**config.mk**
```make
export PLATFORM = asap7
export DESIGN_NAME = dma_sram_cache_ctrl
export DESIGN_NICKNAME = d
export VERILOG_FILES = /design/src/rtl/dma_sram_cache_pkg.sv /design/src/rtl/dma_sram_cache_out_buf.sv /design/src/rtl/dma_sram_cache_ctrl.sv
export SDC_FILE = /design/constraint.sdc
export NUM_CORES = 1
export LEC_CHECK = 0
export BUFFER_PORTS_ARGS = -buffer_cell BUFx3_ASAP7_75t_R
export CAP_MARGIN = 25
export CELL_PAD_IN_SITES_DETAIL_PLACEMENT = 1
export CELL_PAD_IN_SITES_GLOBAL_PLACEMENT = 2
export CORE_ASPECT_RATIO = 0.5
export CORE_UTILIZATION = 30
export CORNER = TC
export CTS_CLUSTER_SIZE = 14
export DETAILED_ROUTE_END_ITERATION = 10
export HOLD_SLACK_MARGIN = 3.0
export PLACE_DENSITY_LB_ADDON = 0.08
export SETUP_SLACK_MARGIN = 10.0
export SLEW_MARGIN = 20
export SYNTH_ARGS = -nofsm -noshare
export SYNTH_HDL_FRONTEND = slang
export SYNTH_SLANG_ARGS = --single-unit
export TNS_END_PERCENT = 20
```
**constraint.sdc**
```tcl
# times in ps, capacitances in fF
create_clock -name CLK -period 1370 [get_ports CLK]
set_input_delay 274 -clock CLK [delete_from_list [all_inputs] [get_ports CLK]]
set_output_delay 274 -clock CLK [all_outputs]
set_load 3 [all_outputs]
```
**src/rtl/dma_sram_cache_pkg.sv**
```systemverilog
// -----------------------------------------------------------------------------
// dma_sram_cache_pkg
// Shared constants and types for the DMA SRAM cache flow controller.
//   DATA_WIDTH / ADDR_WIDTH : SRAM word and address widths (256 x 64)
//   DEPTH / LEVEL_WIDTH     : SRAM depth and width of the occupancy count
//   OUT_BUF_DEPTH           : entries in the read-side output buffer
//   SRAM_RD_LATENCY         : SRAM read pipeline stages (address, data)
// -----------------------------------------------------------------------------
package dma_sram_cache_pkg;

    localparam int DATA_WIDTH      = 64;
    localparam int ADDR_WIDTH      = 8;
    localparam int DEPTH           = 256;
    localparam int LEVEL_WIDTH     = 9;
    localparam int OUT_BUF_DEPTH   = 3;
    localparam int SRAM_RD_LATENCY = 2;

    // Occupancy of one stage of the SRAM read pipeline.
    typedef enum logic {
        STG_IDLE = 1'b0,
        STG_BUSY = 1'b1
    } rd_stage_e;

    // Modulo-OUT_BUF_DEPTH increment for output buffer indices.
    function automatic logic [1:0] buf_idx_inc(input logic [1:0] idx);
        return (idx == 2'(OUT_BUF_DEPTH - 1)) ? 2'd0 : idx + 2'd1;
    endfunction

endpackage

```
**src/rtl/dma_sram_cache_out_buf.sv**
```systemverilog
// -----------------------------------------------------------------------------
// dma_sram_cache_out_buf
// Small FIFO that catches words leaving the SRAM read pipeline and presents
// them to the consumer with valid/ready. The controller's credit scheme keeps
// it from ever being written while full.
// Ports:
//   clk_i      clock
//   flush_i    synchronous clear (reset or flush), wins over push/pop
//   wr_en_i    write strobe from the read pipeline
//   wr_data_i  word from the SRAM
//   rd_valid_o head entry valid
//   rd_ready_i consumer accepts head entry
//   rd_data_o  head entry
//   count_o    number of stored entries (0..3)
// -----------------------------------------------------------------------------
module dma_sram_cache_out_buf #(
    parameter int DATA_WIDTH = dma_sram_cache_pkg::DATA_WIDTH
) (
    input  logic                  clk_i,
    input  logic                  flush_i,
    input  logic                  wr_en_i,
    input  logic [DATA_WIDTH-1:0] wr_data_i,
    output logic                  rd_valid_o,
    input  logic                  rd_ready_i,
    output logic [DATA_WIDTH-1:0] rd_data_o,
    output logic [1:0]            count_o
);
    import dma_sram_cache_pkg::*;

    logic [DATA_WIDTH-1:0] mem_q [OUT_BUF_DEPTH];
    logic [1:0]            head_q, tail_q, count_q, count_d;
    logic                  push, pop;

    assign push       = wr_en_i & ~flush_i;
    assign pop        = rd_valid_o & rd_ready_i & ~flush_i;
    assign rd_valid_o = (count_q != 2'd0);
    assign rd_data_o  = mem_q[head_q];
    assign count_o    = count_q;

    always_comb begin
        count_d = count_q;
        if (push && !pop) begin
            count_d = count_q + 2'd1;
        end else if (!push && pop) begin
            count_d = count_q - 2'd1;
        end
    end

    always_ff @(posedge clk_i) begin
        if (flush_i) begin
            head_q  <= 2'd0;
            tail_q  <= 2'd0;
            count_q <= 2'd0;
        end else begin
            if (push) tail_q <= buf_idx_inc(tail_q);
            if (pop)  head_q <= buf_idx_inc(head_q);
            count_q <= count_d;
        end
    end

    // Data storage needs no reset; validity is tracked by count_q.
    always_ff @(posedge clk_i) begin
        if (push) mem_q[tail_q] <= wr_data_i;
    end

endmodule

```
**src/rtl/dma_sram_cache_ctrl.sv**
```systemverilog
// -----------------------------------------------------------------------------
// dma_sram_cache_ctrl
// Flow controller for the DMA channel's 256 x 64 two-port SRAM cache. Presents
// a valid/ready FIFO to the DMA read engine (WR_*) and write engine (RD_*),
// drives the SRAM write/read ports, and hides the SRAM's two-cycle read
// latency behind a 3-entry output buffer.
// Ports:
//   CLK, SRST                 clock, synchronous active-high reset
//   WR_VALID/WR_READY/WR_DATA producer handshake
//   RD_VALID/RD_READY/RD_DATA consumer handshake
//   FLUSH                     synchronous discard of all contents
//   LEVEL                     words accepted and not yet popped (0..259)
//   SRAM_*                    connections to the SRAM instance above
// Optional build macro DMA_SRAM_CACHE_CTRL_WATERMARK_EN adds AF_THRESH /
// AE_THRESH parameters and registered ALMOST_FULL / ALMOST_EMPTY outputs.
// -----------------------------------------------------------------------------
module dma_sram_cache_ctrl #(
    parameter int DATA_WIDTH = dma_sram_cache_pkg::DATA_WIDTH,
    parameter int ADDR_WIDTH = dma_sram_cache_pkg::ADDR_WIDTH
`ifdef DMA_SRAM_CACHE_CTRL_WATERMARK_EN
   ,parameter int AF_THRESH  = 240,
    parameter int AE_THRESH  = 8
`endif
) (
    input  logic                  CLK,
    input  logic                  SRST,
    input  logic                  WR_VALID,
    output logic                  WR_READY,
    input  logic [DATA_WIDTH-1:0] WR_DATA,
    output logic                  RD_VALID,
    input  logic                  RD_READY,
    output logic [DATA_WIDTH-1:0] RD_DATA,
    input  logic                  FLUSH,
    output logic [ADDR_WIDTH:0]   LEVEL,
`ifdef DMA_SRAM_CACHE_CTRL_WATERMARK_EN
    output logic                  ALMOST_FULL,
    output logic                  ALMOST_EMPTY,
`endif
    output logic [DATA_WIDTH-1:0] SRAM_W_DATA,
    output logic [ADDR_WIDTH-1:0] SRAM_W_ADDR,
    output logic                  SRAM_W_EN,
    output logic [ADDR_WIDTH-1:0] SRAM_R_ADDR,
    output logic                  SRAM_R_EN,
    output logic                  SRAM_R_DATA_EN,
    input  logic [DATA_WIDTH-1:0] SRAM_R_DATA
);
    import dma_sram_cache_pkg::*;

    localparam logic [ADDR_WIDTH:0]   RAM_FULL  = (ADDR_WIDTH+1)'(1 << ADDR_WIDTH);
    localparam logic [ADDR_WIDTH:0]   CNT_ONE   = (ADDR_WIDTH+1)'(1);
    localparam logic [ADDR_WIDTH-1:0] PTR_ONE   = ADDR_WIDTH'(1);

    logic [ADDR_WIDTH-1:0] wptr_q, rptr_q;
    logic [ADDR_WIDTH:0]   ram_count_q, ram_count_d;
    rd_stage_e             rd_pipe_q [SRAM_RD_LATENCY];
    logic                  clear, push, issue, pop, buf_valid;
    logic [1:0]            inflight, buf_count;
    logic [2:0]            credit_used;

    assign clear    = FLUSH | SRST;
    assign WR_READY = (ram_count_q != RAM_FULL) & ~clear;
    assign push     = WR_VALID & WR_READY;
    assign pop      = buf_valid & RD_READY;

    assign inflight = 2'(rd_pipe_q[0] == STG_BUSY) + 2'(rd_pipe_q[1] == STG_BUSY);

    // A word leaving the buffer this cycle frees its slot for a new issue in
    // the same cycle; without that a steady stream would bubble every 4th cycle.
    assign credit_used = 3'(inflight) + 3'(buf_count) - 3'(pop);
    assign issue       = (ram_count_q != '0) & (credit_used < 3'(OUT_BUF_DEPTH)) & ~clear;

    assign SRAM_W_EN      = push;
    assign SRAM_W_ADDR    = wptr_q;
    assign SRAM_W_DATA    = WR_DATA;
    assign SRAM_R_EN      = issue;
    assign SRAM_R_ADDR    = rptr_q;
    assign SRAM_R_DATA_EN = (rd_pipe_q[0] == STG_BUSY);

    always_comb begin
        ram_count_d = ram_count_q;
        if (push && !issue) begin
            ram_count_d = ram_count_q + CNT_ONE;
        end else if (!push && issue) begin
            ram_count_d = ram_count_q - CNT_ONE;
        end
    end

    always_ff @(posedge CLK) begin
        if (clear) begin
            wptr_q       <= '0;
            rptr_q       <= '0;
            ram_count_q  <= '0;
            rd_pipe_q[0] <= STG_IDLE;
            rd_pipe_q[1] <= STG_IDLE;
        end else begin
            if (push)  wptr_q <= wptr_q + PTR_ONE;
            if (issue) rptr_q <= rptr_q + PTR_ONE;
            ram_count_q  <= ram_count_d;
            rd_pipe_q[0] <= issue ? STG_BUSY : STG_IDLE;
            rd_pipe_q[1] <= rd_pipe_q[0];
        end
    end

    dma_sram_cache_out_buf #(
        .DATA_WIDTH (DATA_WIDTH)
    ) u_out_buf (
        .clk_i      (CLK),
        .flush_i    (clear),
        .wr_en_i    (rd_pipe_q[1] == STG_BUSY),
        .wr_data_i  (SRAM_R_DATA),
        .rd_valid_o (buf_valid),
        .rd_ready_i (RD_READY),
        .rd_data_o  (RD_DATA),
        .count_o    (buf_count)
    );

    assign RD_VALID = buf_valid;
    assign LEVEL    = ram_count_q + (ADDR_WIDTH+1)'(inflight) + (ADDR_WIDTH+1)'(buf_count);

`ifdef DMA_SRAM_CACHE_CTRL_WATERMARK_EN
    logic almost_full_q, almost_empty_q;

    always_ff @(posedge CLK) begin
        if (SRST) begin
            almost_full_q  <= 1'b0;
            almost_empty_q <= 1'b1;
        end else begin
            almost_full_q  <= (ram_count_q >= (ADDR_WIDTH+1)'(AF_THRESH));
            almost_empty_q <= (LEVEL <= (ADDR_WIDTH+1)'(AE_THRESH));
        end
    end

    assign ALMOST_FULL  = almost_full_q;
    assign ALMOST_EMPTY = almost_empty_q;
`endif

endmodule

```
==> results of run 1 <==
routing by layer:
layer  vias to the layer above  track usage
M2                        5310        0.134
M5                          44       0.0207
M7                           -            0
M1                        4155            -
M4                         233       0.0165
M6                           0      0.00232
M3                         309        0.131
placed cells by master, fill, tap and decap left out, drive strengths merged, types with 2 or more instances in the layout:
cell / count
DFFHQN: 227
OR4: 5
NAND2: 76
OR5: 4
NOR2: 262
OA31: 3
OR2: 9
BUF: 204
OA211: 2
INV: 109
AOI21: 4
AO21: 265
FA: 4
AND4: 5
NOR3: 4
OA21: 72
AND3: 19
AND5: 7
AND2: 18
XOR2: 2
OR3: 12
OAI21: 6
XNOR2: 17
registers in the layout, summed over array words and instances, names as in the netlist, named ones only:
name	cells
u_out_buf.mem_q	192
u_out_buf.tail_q	2
ram_count_q	9
u_out_buf.head_q	2
SRAM_W_ADDR	8
rd_pipe_q	2
SRAM_R_ADDR	8
u_out_buf.count_o	2
metrics by stage:
| stage | worst slack, ps | utilization | hold slack [ps] |
|---|---|---|---|
| final | 563 | 0.339 | 70.5 |
| after CTS | 553 | 0.336 | 71.0 |
| after detailed placement | 607 | 0.322 | 70.6 |
| after global routing | 534 | 0.339 | 74.2 |
| after floorplan | 660 | - | 66.2 |
| after global placement | 612 | 0.322 | 69.8 |
final cells by class:
type / count / area share
clock buffer: 28 / 0.0390
clock inverter: 1 / 0.00184
tap: 148 / 0.0247
timing repair buffer: 176 / 0.0954
multi-input combinational: 802 / 0.433
inverter: 109 / 0.0274
sequential: 227 / 0.379
cell families (layout without fill, tap and decap cells):
family | after synthesis | count (layout) | share of synthesized area
flip-flops | 227 | 227 | 0.419
buffers and inverters | 258 | 314 | 0.102
adder cells (fa/ha/maj) | 4 | 4 | 0.00517
XOR/XNOR | 19 | 19 | 0.0194
AO/OA/AOI/OAI | 357 | 357 | 0.211
AND/OR/NAND/NOR | 422 | 422 | 0.243
power by group through the flow:
| stage | Clock [mW] | Combinational [mW] | Sequential, mW |
|---|---|---|---|
| floorplan | 0 | 0.0919 | 0.243 |
| global placement | 0 | 0.120 | 0.244 |
| detailed placement | 0 | 0.121 | 0.244 |
| CTS | 0.183 | 0.121 | 0.239 |
| global route | 0.190 | 0.125 | 0.239 |
| finish | 0.178 | 0.119 | 0.239 |
tightest hold or removal path, stage by stage (launching register included):
cell	delay [ps]
DFFHQNx1_ASAP7_75t_R	57
NAND2x1_ASAP7_75t_R	11
AND3x1_ASAP7_75t_R	15
worst paths after layout:
path / end / slack (ps) / depth (start not counted)
min reg2reg: SRAM_R_ADDR[6] / 71 / 2
max: LEVEL[8] / 563 / 10
max reg2reg: ram_count_q[8] / 827 / 13
min: SRAM_R_ADDR[6] / 71 / 2
==> reports/metrics.json, run 1 <==
{
  "result_of_the_run": "completed",
  "detailroute.via_count": 10100,
  "number_of_max_cap_violations": 0,
  "asyncSetResetFlopFracSynth": 0,
  "multi_input_comb_area_um2": 75.6,
  "synthToLayoutAreaGrowth_pct": 10.6,
  "design.portCount": 291,
  "avgViaCountPerCell": 6.74,
  "total_leakage_power_nw": 176,
  "fin_cells": 1491,
  "m4_length_um": 157,
  "total_power_mw": 0.536,
  "ff_latch_area_um2": 66.3,
  "clk_pin_slew_ps": 13,
  "post-synth-top-area-fraction": 0.419,
  "fp.dieH_um": 18.2,
  "final_cycle_utilization_of_the_critical_path": 0.589,
  "layout.cell_area.non_filler_um2": 175,
  "dieWidth_um": 34.5,
  "global_route.overflow_total": 0,
  "synth_top_area_cell": "DFFHQNx1_ASAP7_75t_R",
  "rows": 59,
  "yosysSeqAreaShare": 0.419,
  "power_switching_share": 0.257,
  "worst_reg2reg_startpoint": "ram_count_q[3]",
  "place_inst": 1457,
  "power.share.sequential": 0.445,
  "hold_viol": 0,
  "wl_m3_um": 1560,
  "clk-insertion-delay-late_ps": 89,
  "yosysMostFrequentCell": "AO21x1_ASAP7_75t_R",
  "clock_skew_ps": 9.45,
  "netlist_area_um2": 158,
  "critical-path-top-delay-family": "simple AND/OR/NAND/NOR gates",
  "detailedRoute.firstIterationViolations": 162,
  "commonest_cells_in_the_netlist": "AO21x1_ASAP7_75t_R, NOR2x1_ASAP7_75t_R, DFFHQNx1_ASAP7_75t_R",
  "finalSetupTns_ps": 0,
  "synth_cell_types": 37,
  "finalNetCount": 1473,
  "crit_start": "rd_pipe_q[0][1]",
  "power_share_of_the_combinational_group": 0.222,
  "period_minus_slack_ps": 807,
  "finalWeightedCongestion": 0.507,
  "rsz_0062_raised_after_global_routing": "no",
  "cts-buffers-inserted": 20,
  "maxSlewViolCount": 0,
  "psw_mw": 0.138,
  "synthTopCellsByArea": "DFFHQNx1_ASAP7_75t_R, AO21x1_ASAP7_75t_R, NOR2x1_ASAP7_75t_R",
  "wire_per_inst_um": 2.19,
  "average_cell_area_after_synthesis_um2": 0.123,
  "cts_hold_buf": 0,
  "cpPeakStageDelay_ps": 83,
  "power_density_nw_per_um2": 3070,
  "ir_drop_mv": 0.864,
  "placement.cell_area_um2": 166,
  "timing.final.setup_violations": 0,
  "cells_along_the_critical_path": "NOR2x1, FAx1, OR2x2, FAx1, INVx1, OR3x1, OR3x1, OR2x2, XNOR2x2, BUFx3",
  "criticalPathCategory": "flip-flop to output pin",
  "die-area_um2": 628,
  "maximum_root_to_sink_buffer_count": 3,
  "p_int_mw": 0.398,
  "max_freq_mhz": 1240,
  "fp.coreArea_um2": 516,
  "io_buffers": 162,
  "dominantRegCellSynth": "DFFHQNx1_ASAP7_75t_R",
  "insertedDiodeCount": 0,
  "maxUsedRoutingLayer": "M6",
  "ys_seq_elements": 227,
  "tritoncts": "done",
  "timing.critical_path.slowest_stage_cell": "DFFHQNx1_ASAP7_75t_R",
  "wirelength_um": 3260,
  "post_cts.repair.setup_buffers": 0,
  "numClockSinks": 227,
  "pin_count_of_the_biggest_net_entering_global_routing": 79,
  "holdCritPathClass": "flip-flop to flip-flop",
  "critical_path.endpoint_type": "output pin",
  "fraction_of_layout_cells_with_a_size_suffix_above_1": 0.250,
  "yosys_warnings": 1,
  "htree_levels": 1,
  "post_cts.resized_instances": 0,
  "dpl.hpwl_um": 2160,
  "crit_arrival_ps": 533,
  "clock_tree.root_cell": "BUFx8_ASAP7_75t_R",
  "worst_slew_pin_slew_ps": 217,
  "start_util": 0.306,
  "critical_path.max_fanout": 9,
  "post_synthesis_cell_count": 1287,
  "crit_required_ps": 1096,
  "holdCritStartpoint": "SRAM_R_ADDR[6]",
  "drt_pass1_iterations": 4,
  "share_clk_of_total_power": 0.333,
  "fillers": 2892,
  "grt_pass1_vias": 10100,
  "mappedNetlistNets": 1424,
  "timing.slew.headroom": 0.322,
  "setup.worst_path.start_class": "flip-flop",
  "route.detailed.drc": 0,
  "path_buf_inv": 2,
  "gr-usage-all-layers": 0.0623,
  "drtAntennaViolNets": 0,
  "grt_first_pass_wirelength_um": 5070,
  "detail_route.wirelength.m2_um": 1340
}
(Power assumes the default switching activity.)
==> run 2, diff against run 1 <==
clock period = 720 ps   (was 1370 ps; I/O delays follow)
==> run 2 against run 1 <==
Net effect:
- combinational power increased by 91%
- power up 91%
- register-to-register slack got worse by 650 ps
- global-route usage increased by 0.053 points
==> reports/metrics.json, run 2 (synthesis gave the netlist of run 1 again) <==
{
  "result_of_the_run": "completed",
  "global_route.overflow_total": {"value": 0, "change": "unchanged"},
  "htree_levels": {"value": 1, "change": "unchanged"},
  "share_clk_of_total_power": {"value": 0.334, "change": "about the same"},
  "avgViaCountPerCell": {"value": 6.78, "change": "+0.59%"},
  "fin_cells": {"value": 1491, "change": "unchanged"},
  "clk_pin_slew": {"value": 14, "unit": "ps", "change": "about the same"},
  "crit_arrival": {"value": 539, "unit": "ps", "change": "+6 ps"},
  "psw": {"value": 0.265, "unit": "mW", "change": "+92%"},
  "timing.final.setup_violations": {"value": 0, "change": "unchanged"},
  "gr-usage-all-layers": {"value": 0.0628, "change": "+0.000528"},
  "crit_required": {"value": 576, "unit": "ps", "change": "-520 ps"},
  "critical_path.max_fanout": {"value": 9, "change": "unchanged"},
  "timing.critical_path.slowest_stage_cell": "DFFHQNx1_ASAP7_75t_R",
  "power.share.sequential": {"value": 0.444, "change": "about the same"},
  "grt_first_pass_wirelength": {"value": 5140, "unit": "um", "change": "+1.4%"},
  "criticalPathCategory": "flip-flop to output pin",
  "largest_register_ff_count": {"value": 192, "change": "unchanged"},
  "tritoncts": "done",
  "cts_hold_buf": {"value": 0, "change": "unchanged"},
  "period_minus_slack_ps": 683,
  "post_cts.repair.setup_buffers": {"value": 0, "change": "unchanged"},
  "critical_path.endpoint_type": "output pin",
  "grt_pass1_vias": {"value": 10300, "change": "+1.9%"},
  "die-area": {"value": 628, "unit": "um^2", "change": "unchanged"},
  "insertedDiodeCount": {"value": 0, "change": "unchanged"},
  "max_flop_register": "u_out_buf.mem_q",
  "maxSlewViolCount": {"value": 0, "change": "unchanged"},
  "io_buffers": {"value": 162, "change": "unchanged"},
  "mostFrequentLayoutCell": "AO21x1_ASAP7_75t_R",
  "cts-buffers-inserted": {"value": 20, "change": "unchanged"},
  "ir_drop": {"value": 2.16, "unit": "mV", "change": "+150%"},
  "maximum_root_to_sink_buffer_count": {"value": 3, "change": "unchanged"},
  "power_density": {"value": 5880, "unit": "nW/um^2", "change": "+92%"},
  "clock_tree.root_cell": "BUFx8_ASAP7_75t_R",
  "fp.dieH": {"value": 18.2, "unit": "um", "change": "unchanged"},
  "design.portCount": {"value": 291, "change": "unchanged"},
  "detailroute.via_count": {"value": 10100, "change": "+0.59%"},
  "max_freq_mhz": 1460,
  "dpl.hpwl": {"value": 2190, "unit": "um", "change": "+1.6%"},
  "place_inst": {"value": 1462, "change": "+0.34%"},
  "start_util": {"value": 0.306, "change": "unchanged"},
  "final_cycle_utilization_of_the_critical_path": 0.949,
  "m4_length": {"value": 159, "unit": "um", "change": "+1.3%"},
  "wire_per_inst": {"value": 2.21, "unit": "um", "change": "+0.98%"},
  "drtAntennaViolNets": {"value": 0, "change": "unchanged"},
  "mostFrequentLayoutCells": "AO21x1_ASAP7_75t_R, NOR2x1_ASAP7_75t_R, DFFHQNx1_ASAP7_75t_R",
  "p_int": {"value": 0.758, "unit": "mW", "change": "+90%"},
  "finalNetCount": {"value": 1473, "change": "unchanged"},
  "drt_pass1_iterations": {"value": 2, "change": "-2"},
  "fraction_of_layout_cells_with_a_size_suffix_above_1": {"value": 0.250, "change": "unchanged"},
  "cells_along_the_critical_path": "NOR2x1, FAx1, OR2x2, FAx1, INVx1, OR3x1, OR3x1, OR2x2, XNOR2x2, BUFx3",
  "dieWidth": {"value": 34.5, "unit": "um", "change": "unchanged"},
  "holdCritPathClass": "flip-flop to flip-flop",
  "cpPeakStageDelay": {"value": 84, "unit": "ps", "change": "about the same"},
  "rsz_0062_raised_after_global_routing": "no",
  "wl_m3": {"value": 1570, "unit": "um", "change": "+1.2%"},
  "fillers": {"value": 2891, "change": "-0.035%"},
  "setup.worst_path.start_class": "flip-flop",
  "rows": {"value": 59, "change": "unchanged"},
  "detailedRoute.firstIterationViolations": {"value": 219, "change": "+35%"},
  "fp.coreArea": {"value": 516, "unit": "um^2", "change": "unchanged"},
  "finalSetupTns": {"value": 0, "unit": "ps", "change": "unchanged"},
  "worst_slew_pin_slew": {"value": 222, "unit": "ps", "change": "+4.83 ps"},
  "clock_skew": {"value": 9.65, "unit": "ps", "change": "+0.200 ps"},
  "detail_route.wirelength.m2": {"value": 1350, "unit": "um", "change": "+0.90%"},
  "hold_viol": {"value": 0, "change": "unchanged"},
  "finalWeightedCongestion": {"value": 0.516, "change": "+1.8%"},
  "largest_registers": "u_out_buf.mem_q (192), ram_count_q (9)",
  "numClockSinks": {"value": 227, "change": "unchanged"},
  "power_share_of_the_combinational_group": {"value": 0.222, "change": "about the same"},
  "total_leakage_power": {"value": 173, "unit": "nW", "change": "-1.5%"},
  "synthToLayoutAreaGrowth_pct": 10.2,
  "clk-insertion-delay-late": {"value": 90, "unit": "ps", "change": "about the same"},
  "number_of_max_cap_violations": {"value": 0, "change": "unchanged"},
  "route.detailed.drc": {"value": 0, "change": "unchanged"},
  "wirelength": {"value": 3290, "unit": "um", "change": "+0.98%"},
  "pin_count_of_the_biggest_net_entering_global_routing": {"value": 111, "change": "+41%"},
  "power_switching_share": {"value": 0.259, "change": "+0.00211"},
  "post_cts.resized_instances": {"value": 0, "change": "unchanged"},
  "timing.slew.headroom": {"value": 0.307, "change": "-0.0151"}
}
[run 2: changes by cell type in the layout (fill, tap and decap cells not counted)]
| cell | before | now |
|---|---|---|
| BUFx10_ASAP7_75t_R | 0 | 2 |
| BUFx16f_ASAP7_75t_R | 23 | 18 |
| BUFx6f_ASAP7_75t_R | 2 | 5 |
[run 2: area by class of cell]
| class | count | area (um^2) | area share |
|---|---|---|---|
| Inverter | 109 | 4.80 | 0.0276 |
| Multi-Input combinational cell | 802 | 75.6 | 0.434 |
| Clock inverter | 1 | 0.321 | 0.00184 |
| Clock buffer | 28 | 6.81 | 0.0391 |
| Timing Repair Buffer | 176 | 15.9 | 0.0915 |
| Sequential cell | 227 | 66.3 | 0.381 |
| Tap cell | 148 | 4.32 | 0.0248 |
[run 2: worst paths after layout]
path               endpoint  slack [ps]  cells past startpoint            start
max                LEVEL[8]          37                     10  rd_pipe_q[0][1]
min          SRAM_R_ADDR[6]          70                      2   SRAM_R_ADDR[6]
max reg2reg  ram_count_q[8]         179                     13   ram_count_q[3]
min reg2reg  SRAM_R_ADDR[6]          70                      2   SRAM_R_ADDR[6]
[run 2: critical path, delay by kind of cell (launching register included)]
family / cells / cell delay (ps)
buf+inv: 2 / 41
fa+ha+maj: 2 / 102
flops: 1 / 84
xor+xnor: 1 / 28
simple gates: 5 / 191
[run 2: stage by stage]
| stage | power (mW) | instance area (um^2) | hold slack [ps] | utilization | setup WS (ps) |
|---|---|---|---|---|---|
| 6_report | 1.02 | 174 | 69.7 | 0.337 | 36.8 |
| 5_1_grt | 1.06 | 174 | 70.2 | 0.337 | 14.5 |
| 4_1_cts | 1.03 | 174 | 70.0 | 0.337 | 28.8 |
| 3_5_place_dp | 0.695 | 167 | 69.3 | 0.323 | 128 |
| 3_3_place_gp | 0.693 | 167 | 70.8 | 0.323 | 132 |
| 2_1_floorplan | 0.637 | 158 | 66.2 | - | 166 |
[run 2: layer usage]
metal / up-vias / track usage / part of all wire
M2: 5381 / 0.135 / 0.41
M3: 298 / 0.132 / 0.48
M7: - / 0 / 0
M5: 42 / 0.0210 / 0.061
M6: 0 / 0.00232 / 0.0027
M1: 4155 / - / -
M4: 234 / 0.0170 / 0.048
[run 2: power groups by stage]
| stage | sequential (mW) | combinational [mW] | clock [mW] |
|---|---|---|---|
| floorplan | 0.462 | 0.175 | 0 |
| global placement | 0.464 | 0.229 | 0 |
| detailed placement | 0.464 | 0.231 | 0 |
| CTS | 0.454 | 0.231 | 0.349 |
| global route | 0.455 | 0.239 | 0.362 |
| finish | 0.454 | 0.227 | 0.341 |
==> run 3, diff against run 2 <==
PLACE_DENSITY = 0.83   (was default)
PLACE_DENSITY_LB_ADDON = default   (was 0.08)
==> run 3 against run 2 <==
Net effect:
- global-route usage down 0.72 points
- clock power down 2%
- combinational power about the same
- first-iteration DRC count down 57%
- register-to-register slack better by 5 ps
- setup slack better by 6.2 ps
- power down 0.88%
- sequential share of layout area up 0.12 points
- clock skew down 1.7 ps
- fmax up 0.92%
- sequential cell count unchanged
- non-clock buffer count down 3
==> reports/metrics.json, run 3 (synthesis gave the netlist of run 1 again) <==
{
  "finalSetupTns": {"value": 0, "unit": "ps", "change": "unchanged"},
  "clk_pin_slew": {"value": 13, "unit": "ps", "change": "about the same"},
  "cts_hold_buf": {"value": 0, "change": "unchanged"},
  "route.detailed.drc": {"value": 0, "change": "unchanged"},
  "cells_along_the_critical_path": "NOR2x1, FAx1, OR2x2, FAx1, INVx1, OR3x1, OR3x1, OR2x2, XNOR2x2, BUFx3",
  "worst_reg2reg_startpoint": "ram_count_q[3]",
  "cts-buffers-inserted": {"value": 20, "change": "unchanged"},
  "crit_arrival": {"value": 533, "unit": "ps", "change": "-6 ps"},
  "placement.cell_area": {"value": 167, "unit": "um^2", "change": "-0.23%"},
  "layout.cell_area.non_filler": {"value": 173, "unit": "um^2", "change": "-0.30%"},
  "htree_levels": {"value": 1, "change": "unchanged"},
  "clock_tree.root_cell": "BUFx8_ASAP7_75t_R",
  "cpPeakStageDelay": {"value": 82, "unit": "ps", "change": "-2 ps"},
  "finalNetCount": {"value": 1470, "change": "-0.20%"},
  "wire_per_inst": {"value": 1.96, "unit": "um", "change": "-11%"},
  "numClockSinks": {"value": 227, "change": "unchanged"},
  "total_leakage_power": {"value": 172, "unit": "nW", "change": "-0.66%"},
  "rows": {"value": 59, "change": "unchanged"},
  "max_flop_register": "u_out_buf.mem_q",
  "largest_registers": "u_out_buf.mem_q (192), ram_count_q (9)",
  "ir_drop": {"value": 1.77, "unit": "mV", "change": "-18%"},
  "finalWeightedCongestion": {"value": 0.522, "change": "+1.1%"},
  "post_cts.repair.setup_buffers": {"value": 0, "change": "unchanged"},
  "result_of_the_run": "completed",
  "worst_slew_pin_slew": {"value": 204, "unit": "ps", "change": "-18.4 ps"},
  "timing.critical_path.slowest_stage_cell": "DFFHQNx1_ASAP7_75t_R",
  "critical_path.endpoint_type": "output pin",
  "start_util": {"value": 0.306, "change": "unchanged"},
  "wl_m3": {"value": 1350, "unit": "um", "change": "-14%"},
  "drt_pass1_iterations": {"value": 4, "change": "+2"},
  "worst_hold_slack_after_final_layout": {"value": 70.4, "unit": "ps", "change": "+0.743 ps"},
  "rsz_0062_raised_after_global_routing": "no",
  "criticalPathCategory": "flip-flop to output pin",
  "worst_hold_end": "SRAM_R_ADDR[6]",
  "detail_route.wirelength.m2": {"value": 1170, "unit": "um", "change": "-13%"},
  "detailedRoute.firstIterationViolations": {"value": 94, "change": "-57%"},
  "detailroute.via_count": {"value": 9881, "change": "-2.3%"},
  "mostFrequentLayoutCells": "AO21x1_ASAP7_75t_R, NOR2x1_ASAP7_75t_R, DFFHQNx1_ASAP7_75t_R",
  "maxSlewViolCount": {"value": 0, "change": "unchanged"},
  "setup.worst_path.start_class": "flip-flop",
  "holdCritPathClass": "flip-flop to flip-flop",
  "gr-usage-all-layers": {"value": 0.0556, "change": "-0.00718"},
  "global_route.overflow_total": {"value": 0, "change": "unchanged"},
  "design.portCount": {"value": 291, "change": "unchanged"},
  "final_core_utilization": {"value": 0.336, "change": "-0.00102"},
  "largest_register_ff_count": {"value": 192, "change": "unchanged"},
  "clock_skew": {"value": 7.98, "unit": "ps", "change": "-1.67 ps"},
  "dieWidth": {"value": 34.5, "unit": "um", "change": "unchanged"},
  "synthToLayoutAreaGrowth_pct": 9.83,
  "fp.dieH": {"value": 18.2, "unit": "um", "change": "unchanged"},
  "tritoncts": "done",
  "fp.coreArea": {"value": 516, "unit": "um^2", "change": "unchanged"},
  "max_freq": {"value": 1480, "unit": "MHz", "change": "+0.92%"},
  "crit_start": "rd_pipe_q[0][1]",
  "critical_path.max_fanout": {"value": 9, "change": "unchanged"},
  "drtAntennaViolNets": {"value": 0, "change": "unchanged"},
  "wirelength": {"value": 2910, "unit": "um", "change": "-12%"},
  "die-area": {"value": 628, "unit": "um^2", "change": "unchanged"},
  "power_density": {"value": 5840, "unit": "nW/um^2", "change": "-0.58%"},
  "timing.slew.headroom": {"value": 0.364, "change": "+0.0574"},
  "mostFrequentLayoutCell": "AO21x1_ASAP7_75t_R",
  "timing.final.setup_violations": {"value": 0, "change": "unchanged"},
  "pin_count_of_the_biggest_net_entering_global_routing": {"value": 129, "change": "+16%"},
  "maximum_root_to_sink_buffer_count": {"value": 3, "change": "unchanged"},
  "hold-path-cell-count": {"value": 2, "change": "unchanged"},
  "m4_length": {"value": 133, "unit": "um", "change": "-16%"},
  "crit_required": {"value": 576, "unit": "ps", "change": "about the same"},
  "holdCritStartpoint": "SRAM_R_ADDR[6]",
  "post_cts.resized_instances": {"value": 0, "change": "unchanged"},
  "insertedDiodeCount": {"value": 0, "change": "unchanged"},
  "r2r-end": "ram_count_q[8]",
  "hold_viol": {"value": 0, "change": "unchanged"},
  "fraction_of_layout_cells_with_a_size_suffix_above_1": {"value": 0.247, "change": "-0.00280"},
  "place_inst": {"value": 1459, "change": "-0.21%"},
  "number_of_max_cap_violations": {"value": 0, "change": "unchanged"},
  "grt_pass1_vias": {"value": 10000, "change": "-2.6%"},
  "period_minus_slack": {"value": 677, "unit": "ps", "change": "-6.22 ps"},
  "io_buffers": {"value": 162, "change": "unchanged"},
  "fin_cells": {"value": 1486, "change": "-0.34%"},
  "clk-insertion-delay-late": {"value": 87, "unit": "ps", "change": "-3 ps"},
  "avgViaCountPerCell": {"value": 6.65, "change": "-1.9%"},
  "final_cycle_utilization_of_the_critical_path": {"value": 0.940, "change": "-0.00863"},
  "timing.reg2reg.worst_path_depth": {"value": 13, "change": "unchanged"},
  "r2r_slack": {"value": 184, "unit": "ps", "change": "+5 ps"},
  "dpl.hpwl": {"value": 1960, "unit": "um", "change": "-11%"},
  "grt_first_pass_wirelength": {"value": 4640, "unit": "um", "change": "-9.9%"}
}
==> run 3: cell types whose count changed in the layout (fill, tap and decap cells not counted) <==
cell / previous run / this run
BUFx3_ASAP7_75t_R: 169 / 167
BUFx10_ASAP7_75t_R: 2 / 1
BUFx2_ASAP7_75t_R: 7 / 5
==> run 3: worst max path at each step <==
stage,to,depth (start not counted)
5_1_grt,LEVEL[8],10
4_1_cts,LEVEL[8],10
3_3_place_gp,ram_count_q[8],14
6_report,LEVEL[8],10
2_1_floorplan,ram_count_q[8],14
3_5_place_dp,LEVEL[8],10
==> run 3: area by class of cell <==
type                    count  area (um^2)
fillers                  2916          343
inverters                 109         4.80
well taps                 148         4.32
multi-input cells         802         75.6
repair buffers            173         15.5
clock inverters             1        0.321
flip-flops and latches    227         66.3
clock buffers              26         6.66
==> run 3: where the power goes <==
part	internal [mW]	switching, mW	total (mW)
Sequential	0.429	0.0250	0.454
Clock	0.193	0.141	0.334
Combinational	0.134	0.0919	0.226
==> run 3: metrics by stage <==
step | setup slack, ps | total power [mW]
floorplan | 166 | 0.637
global placement | 135 | 0.692
global route | 17.4 | 1.05
finish | 43.1 | 1.01
CTS | 36.0 | 1.02
detailed placement | 133 | 0.693
==> run 3: routing by layer <==
layer	up-vias	part of all wire	GRT usage
M1	4148	-	-
M2	5137	0.40	0.116
M3	290	0.46	0.115
M4	272	0.046	0.0145
M5	34	0.086	0.0262
M6	0	0.0010	0.00106
M7	-	0	0
==> run 3: worst max-delay path, delay by kind of cell (launching register included) <==
kind                       cells  cell delay [ps]
adders and majority gates      2              103
DFF                            1               82
buffers and inverters          2               42
xor gates and xnor gates       1               28
and+or+nand+nor                5              188
